--- config.mk ---
export PLATFORM = ihp-sg13g2
export DESIGN_NAME = traffic_light_ctrl_flat
export DESIGN_NICKNAME = d
export VERILOG_FILES = /design/src/rtl/traffic_light_ctrl_if.sv /design/src/rtl/traffic_light_ctrl.sv /design/src/flat_wrapper.sv
export SDC_FILE = /design/constraint.sdc
export NUM_CORES = 1
export LEC_CHECK = 0
export ABC_AREA = 1
export ABC_CLOCK_PERIOD_IN_PS = 2400
export BUFFER_PORTS_ARGS = -buffer_cell sg13g2_buf_2
export CAP_MARGIN = 25
export CORE_AREA = 18 18 81 84
export DETAILED_ROUTE_END_ITERATION = 6
export DIE_AREA = 0 0 99 102
export PLACE_DENSITY = 0.45
export SYNTH_ARGS = -nofsm -noshare
export SYNTH_HDL_FRONTEND = slang
export SYNTH_SLANG_ARGS = --single-unit
--- constraint.sdc ---
create_clock -name clk -period 2.4 [get_ports clk]
set_clock_uncertainty 0.1 [all_clocks]
set_input_delay 0.12 -clock clk [delete_from_list [all_inputs] [get_ports clk]]
set_output_delay 0.12 -clock clk [all_outputs]
set_load 0.01 [all_outputs]
--- src/rtl/traffic_light_ctrl_if.sv ---
// Signal bundle between the traffic-light phase sequencer and its
// surroundings: the 1 Hz tick, the phase counter handshake (en/init/last),
// the pedestrian and night-mode inputs, and the decoded lamp outputs.
// The master modport is the sequencer's view; slave is the environment's.
interface traffic_light_ctrl_if #(
    parameter int pINIT_WIDTH = 3
);
    logic                   tick;
    logic                   cnt_last;
    logic                   ped_req;
    logic                   night_mode;
    logic                   cnt_en;
    logic [pINIT_WIDTH-1:0] cnt_init;
    logic [2:0]             light;
    logic                   ped_walk;
    logic                   ped_pending;

    modport master (
        input  tick,
        input  cnt_last,
        input  ped_req,
        input  night_mode,
        output cnt_en,
        output cnt_init,
        output light,
        output ped_walk,
        output ped_pending
    );

    modport slave (
        output tick,
        output cnt_last,
        output ped_req,
        output night_mode,
        input  cnt_en,
        input  cnt_init,
        input  light,
        input  ped_walk,
        input  ped_pending
    );
endinterface

--- src/rtl/traffic_light_ctrl.sv ---
// Traffic-light phase sequencer. Steps GREEN -> YELLOW -> RED -> GREEN on the
// phase counter's last flag, reloading the counter with the next phase's
// one-hot init on the same edge the state changes. A latched pedestrian
// request can cut green short once a minimum dwell has elapsed, and night
// mode diverts the RED exit into a flashing-yellow FLASH state.
module traffic_light_ctrl #(
    parameter int pINIT_WIDTH = 3,
    parameter int pMIN_GREEN  = 4,
    parameter int pGT_WIDTH   = 4
) (
    input  logic                  clk,
    input  logic                  rst_n,
    traffic_light_ctrl_if.master  bus
);

    typedef enum logic [1:0] {
        GREEN  = 2'd0,
        YELLOW = 2'd1,
        RED    = 2'd2,
        FLASH  = 2'd3
    } state_t;

    // One-hot counter reload codes: bit 0 green, bit 1 yellow, bit 2 red.
    localparam logic [pINIT_WIDTH-1:0] INIT_GREEN  = pINIT_WIDTH'(1);
    localparam logic [pINIT_WIDTH-1:0] INIT_YELLOW = pINIT_WIDTH'(2);
    localparam logic [pINIT_WIDTH-1:0] INIT_RED    = pINIT_WIDTH'(4);

    // Dwell threshold in the counter's width, and one bit wider so that the
    // "dwell + 1" comparison cannot wrap.
    localparam logic [pGT_WIDTH-1:0] MIN_GREEN_N = pGT_WIDTH'(pMIN_GREEN);
    localparam logic [pGT_WIDTH:0]   MIN_GREEN_W = (pGT_WIDTH + 1)'(pMIN_GREEN);
    localparam logic [pGT_WIDTH-1:0] ONE_N       = pGT_WIDTH'(1);
    localparam logic [pGT_WIDTH:0]   ONE_W       = (pGT_WIDTH + 1)'(1);

    state_t                 state_q;
    state_t                 state_d;
    logic [pGT_WIDTH-1:0]   dwell_q;
    logic [pGT_WIDTH-1:0]   dwell_d;
    logic                   pend_q;
    logic                   pend_d;
    logic                   flash_q;
    logic                   flash_d;

    logic [pGT_WIDTH:0]     dwell_inc;
    logic                   early_exit;
    logic                   cnt_en_c;
    logic [pINIT_WIDTH-1:0] cnt_init_c;
    logic [2:0]             light_c;

    // A pending pedestrian may end green once the dwell including this tick
    // reaches the minimum.
    assign dwell_inc  = {1'b0, dwell_q} + ONE_W;
    assign early_exit = pend_q && (dwell_inc >= MIN_GREEN_W);

    // State, dwell, pedestrian latch and flash phase registers.
    always_ff @(posedge clk or negedge rst_n) begin
        if (!rst_n) begin
            state_q <= GREEN;
            dwell_q <= '0;
            pend_q  <= 1'b0;
            flash_q <= 1'b0;
        end else begin
            state_q <= state_d;
            dwell_q <= dwell_d;
            pend_q  <= pend_d;
            flash_q <= flash_d;
        end
    end

    // Next-state logic and counter handshake; nothing moves without a tick
    // except the pedestrian latch.
    always_comb begin
        state_d    = state_q;
        dwell_d    = dwell_q;
        pend_d     = pend_q;
        flash_d    = flash_q;
        cnt_en_c   = 1'b0;
        cnt_init_c = '0;

        if (bus.ped_req && (state_q == GREEN || state_q == YELLOW)) begin
            pend_d = 1'b1;
        end

        if (bus.tick) begin
            case (state_q)
                GREEN: begin
                    cnt_en_c = 1'b1;
                    if (bus.cnt_last || early_exit) begin
                        state_d    = YELLOW;
                        cnt_init_c = INIT_YELLOW;
                    end else if (dwell_q < MIN_GREEN_N) begin
                        dwell_d = dwell_q + ONE_N;
                    end
                end
                YELLOW: begin
                    cnt_en_c = 1'b1;
                    if (bus.cnt_last) begin
                        state_d    = RED;
                        cnt_init_c = INIT_RED;
                        pend_d     = 1'b0;
                    end
                end
                RED: begin
                    if (bus.cnt_last && bus.night_mode) begin
                        state_d = FLASH;
                        flash_d = 1'b1;
                        pend_d  = 1'b0;
                    end else if (bus.cnt_last) begin
                        cnt_en_c   = 1'b1;
                        state_d    = GREEN;
                        cnt_init_c = INIT_GREEN;
                        dwell_d    = '0;
                    end else begin
                        cnt_en_c = 1'b1;
                    end
                end
                FLASH: begin
                    if (!bus.night_mode) begin
                        cnt_en_c   = 1'b1;
                        state_d    = RED;
                        cnt_init_c = INIT_RED;
                        pend_d     = 1'b0;
                    end else begin
                        flash_d = ~flash_q;
                    end
                end
                default: begin
                    state_d = GREEN;
                end
            endcase
        end
    end

    // Moore lamp decode; FLASH shows yellow only while the phase bit is set.
    always_comb begin
        light_c = 3'b001;
        case (state_q)
            GREEN:   light_c = 3'b001;
            YELLOW:  light_c = 3'b010;
            RED:     light_c = 3'b100;
            FLASH:   light_c = {1'b0, flash_q, 1'b0};
            default: light_c = 3'b001;
        endcase
    end

    assign bus.cnt_en      = cnt_en_c;
    assign bus.cnt_init    = cnt_init_c;
    assign bus.light       = light_c;
    assign bus.ped_walk    = (state_q == RED);
    assign bus.ped_pending = pend_q;

endmodule

--- src/flat_wrapper.sv ---
// flat-port wrapper written by rule: the top's interface ports become plain ports
module traffic_light_ctrl_flat 
#(
    parameter int pINIT_WIDTH = 3,
    parameter int pMIN_GREEN  = 4,
    parameter int pGT_WIDTH   = 4
)
  (clk, rst_n, bus_tick, bus_cnt_last, bus_ped_req, bus_night_mode, bus_cnt_en, bus_cnt_init, bus_light, bus_ped_walk, bus_ped_pending);
  traffic_light_ctrl_if #(.pINIT_WIDTH(pINIT_WIDTH)) bus_i ();
  input  logic clk;
  input  logic rst_n;
  input wire logic [$bits(bus_i.tick)-1:0] bus_tick;
  input wire logic [$bits(bus_i.cnt_last)-1:0] bus_cnt_last;
  input wire logic [$bits(bus_i.ped_req)-1:0] bus_ped_req;
  input wire logic [$bits(bus_i.night_mode)-1:0] bus_night_mode;
  output wire logic [$bits(bus_i.cnt_en)-1:0] bus_cnt_en;
  output wire logic [$bits(bus_i.cnt_init)-1:0] bus_cnt_init;
  output wire logic [$bits(bus_i.light)-1:0] bus_light;
  output wire logic [$bits(bus_i.ped_walk)-1:0] bus_ped_walk;
  output wire logic [$bits(bus_i.ped_pending)-1:0] bus_ped_pending;
  assign bus_i.tick = bus_tick;
  assign bus_i.cnt_last = bus_cnt_last;
  assign bus_i.ped_req = bus_ped_req;
  assign bus_i.night_mode = bus_night_mode;
  assign bus_cnt_en = bus_i.cnt_en;
  assign bus_cnt_init = bus_i.cnt_init;
  assign bus_light = bus_i.light;
  assign bus_ped_walk = bus_i.ped_walk;
  assign bus_ped_pending = bus_i.ped_pending;
  traffic_light_ctrl #(.pINIT_WIDTH(pINIT_WIDTH), .pMIN_GREEN(pMIN_GREEN), .pGT_WIDTH(pGT_WIDTH)) u_core (.clk(clk), .rst_n(rst_n), .bus(bus_i));
endmodule
==> out/results.ini <==
[die]
num_rows = 17
design.core.area_sq_um = 4010
tap_cells = 0
die-area_sq_um = 10100
die_h_um = 102
fp.dieW_um = 99
io_pins = 15
start_util = 0.243

[cts]
clock_latency_ns = 0.15
htreeDepth = 1
hold_buffers = 0
post-cts-setup-buffers = 0
clkSlewWorstSetupHoldPaths_ns = 0.05
cts.sinks = 8
cts_resized = 0
clk_path_buf_depth = 2
cts_made_buffers = 3
root_buffer = buf_2
tritoncts = done

[timing]
drv_fanout = 0
rsz0062_at_grt = no
slew_viol_final = 0
fin_ws_ns = 1.27
period_share = 0.469
setup_violations = 0
hold_viol_final = 0
setup_tns_ns = 0
max_freq_mhz = 888
tightestPinTransition_ns = 0.149
relSlewSlack = 0.940
final.min_clock_period_ns = 1.13

[route]
firstDrtPassIters = 4
vias = 502
wl_per_cell_um = 20.7
ant_nets = 0
via_per_inst = 5.34
drt_iter0_markers = 47
drc_errors = 0
routed_wl_um = 1940

[critical_path]
cp-end-kind = output port
cp_cell_sequence = nand2_1 > nand2_1 > nand2_1 > nand2_1 > nand2_2 > nor2_1 > buf_2
cp.arrival_ns = 0.91
cp_slowest_cell = dfrbpq_1
rr_worst_depth = 9
worstSetupPathType = register to output port
cp-start-kind = register
cpMostUsedCell = nand2_1
worstPathMaxFanout = 5
slowest_delay_ns = 0.22
required_ns = 2.18

[finish]
syn2layout_area_growth_pct = 15.1
nFillCells = 298
drive_gt1_frac = 0.298
layout.nets = 102
layout_common_cells = nand2_1 (23), buf_2 (17), nor2_1 (10)
regArea_sq_um = 392
final_common_cell = nand2_1
multi_input_area_sq_um = 519
antennaDiodeCount = 0

[global_route]
antenna_found_initial = 0
grt_pass1_vias = 509
grt_remaining_overflow = 0
grt_pass1_wl_um = 3150
track_usage = 0.0294
grt_max_degree = 9

[yosys]
ys_seq_elements = 8
avgSynthCellArea_sq_um = 12.5
yosysTopAreaCellShare = 0.403
syn-num-nets = 84
synthDistinctLibCells = 17
yosysSeqAreaShare = 0.403
yosysWarnings = 1
netlist_instances = 78
yosys.area.top_type = dfrbpq_1
syn_area_sq_um = 973
ys_top_cells_by_area = dfrbpq_1 (40%), nand2_1 (17%), nor2_1 (7.5%)

[placement]
io_buffers = 14
globalplace.congestion = 0.458
preCtsSetupSlack_ns = 1.35
hpwl_um = 1550

[power]
p_int_w = 0.000382
combinationalPowerShare = 0.426
sw_frac_of_total = 0.365
power.share.sequential = 0.481
p_leak_nw = 181
switchingPower_w = 0.000220
power.density_nw_per_um2 = 538
clock_power_share = 0.093
peakVddDrop_mv = 1.95

[min_path]
hp-class = primary input to register
hold_depth = 3

[run_status]
outcome = finished clean

[flow_run]
drv_cap = 0

==> sequential cells by signal (all words and copies together), names as in the netlist <==
register	cells
u_core.state_q	2
u_core.flash_q	1
u_core.bus.ped_pending	1
u_core.dwell_q	4
==> routing by layer <==
layer   vias up  GRT usage  routed length, um
Metal1      284          -                  -
Metal2      210     0.0776               1130
Metal3        8     0.0435                770
Metal4        0          0                 39
Metal5        -          0                  0
==> area by class of cell <==
cell class | instances | share of cell area
Sequential cell | 8 | 0.350
Clock buffer | 3 | 0.0243
Timing Repair Buffer | 14 | 0.113
Multi-Input combinational cell | 61 | 0.464
Inverter | 8 | 0.0486
==> stage by stage <==
step	hold slack, ns	util	std cells	total power (W)	cell area, sq um
5_1_grt	0.0695	0.279	94	0.000660	1120
6_report	0.0509	0.279	94	0.000603	1120
4_1_cts	0.0399	0.279	94	0.000613	1120
2_1_floorplan	0.117	-	78	0.000467	973
3_3_place_gp	0.172	0.272	91	0.000557	1090
3_5_place_dp	0.174	0.272	91	0.000553	1090
==> power by group through the flow <==
stage                      clock, W  sequential (W)  combinational (W)
after CTS                 0.0000593        0.000290           0.000263
after floorplan                   0        0.000287           0.000181
after global routing      0.0000660        0.000298           0.000297
after detailed placement          0        0.000293           0.000261
after global placement            0        0.000292           0.000264
final                     0.0000558        0.000290           0.000257
==> synthesized netlist by cell type <==
| library cell | instances |
|---|---|
| nor2b_2 | 1 |
| nor3_1 | 2 |
| nand2_1 | 23 |
| and2_1 | 1 |
| a21oi_1 | 3 |
| nor2b_1 | 1 |
| nor2_2 | 2 |
| buf_1 | 1 |
| nand3b_1 | 1 |
| nand3_1 | 5 |
| nand2_2 | 6 |
| a21o_1 | 1 |
| o21ai_1 | 5 |
| inv_4 | 2 |
| dfrbpq_1 | 8 |
| nor2_1 | 10 |
| inv_1 | 6 |
==> critical path: cells and delay by family (launching register included) <==
| kind | cells | cell delay, ns |
|---|---|---|
| simple gates | 6 | 0.44 |
| flops | 1 | 0.22 |
| buf+inv | 1 | 0.10 |
==> worst paths after layout <==
path	start	endpoint	slack [ns]
worst max-delay path	u_core.dwell_q[0]	bus_cnt_init[1]	1.27
worst min-delay path	bus_ped_req	u_core.bus.ped_pending	0.05
worst max register to register	u_core.state_q[1]	u_core.dwell_q[2]	1.33
worst min register to register	u_core.dwell_q[3]	u_core.dwell_q[3]	0.19
max in group asynchronous	rst_n	u_core.dwell_q[0]	2.05
min in group asynchronous	rst_n	u_core.bus.ped_pending	0.13
==> cells by family (layout without fill, tap and decap cells) <==
kind of cell           count (synthesis)  after routing  synth area share
AND/OR/NAND/NOR                       52             52             0.446
flip-flops                             8              8             0.403
buffers and inverters                  9             25            0.0634
AO/OA/AOI/OAI                          9              9            0.0877
Power figures use the tool's default switching activity.
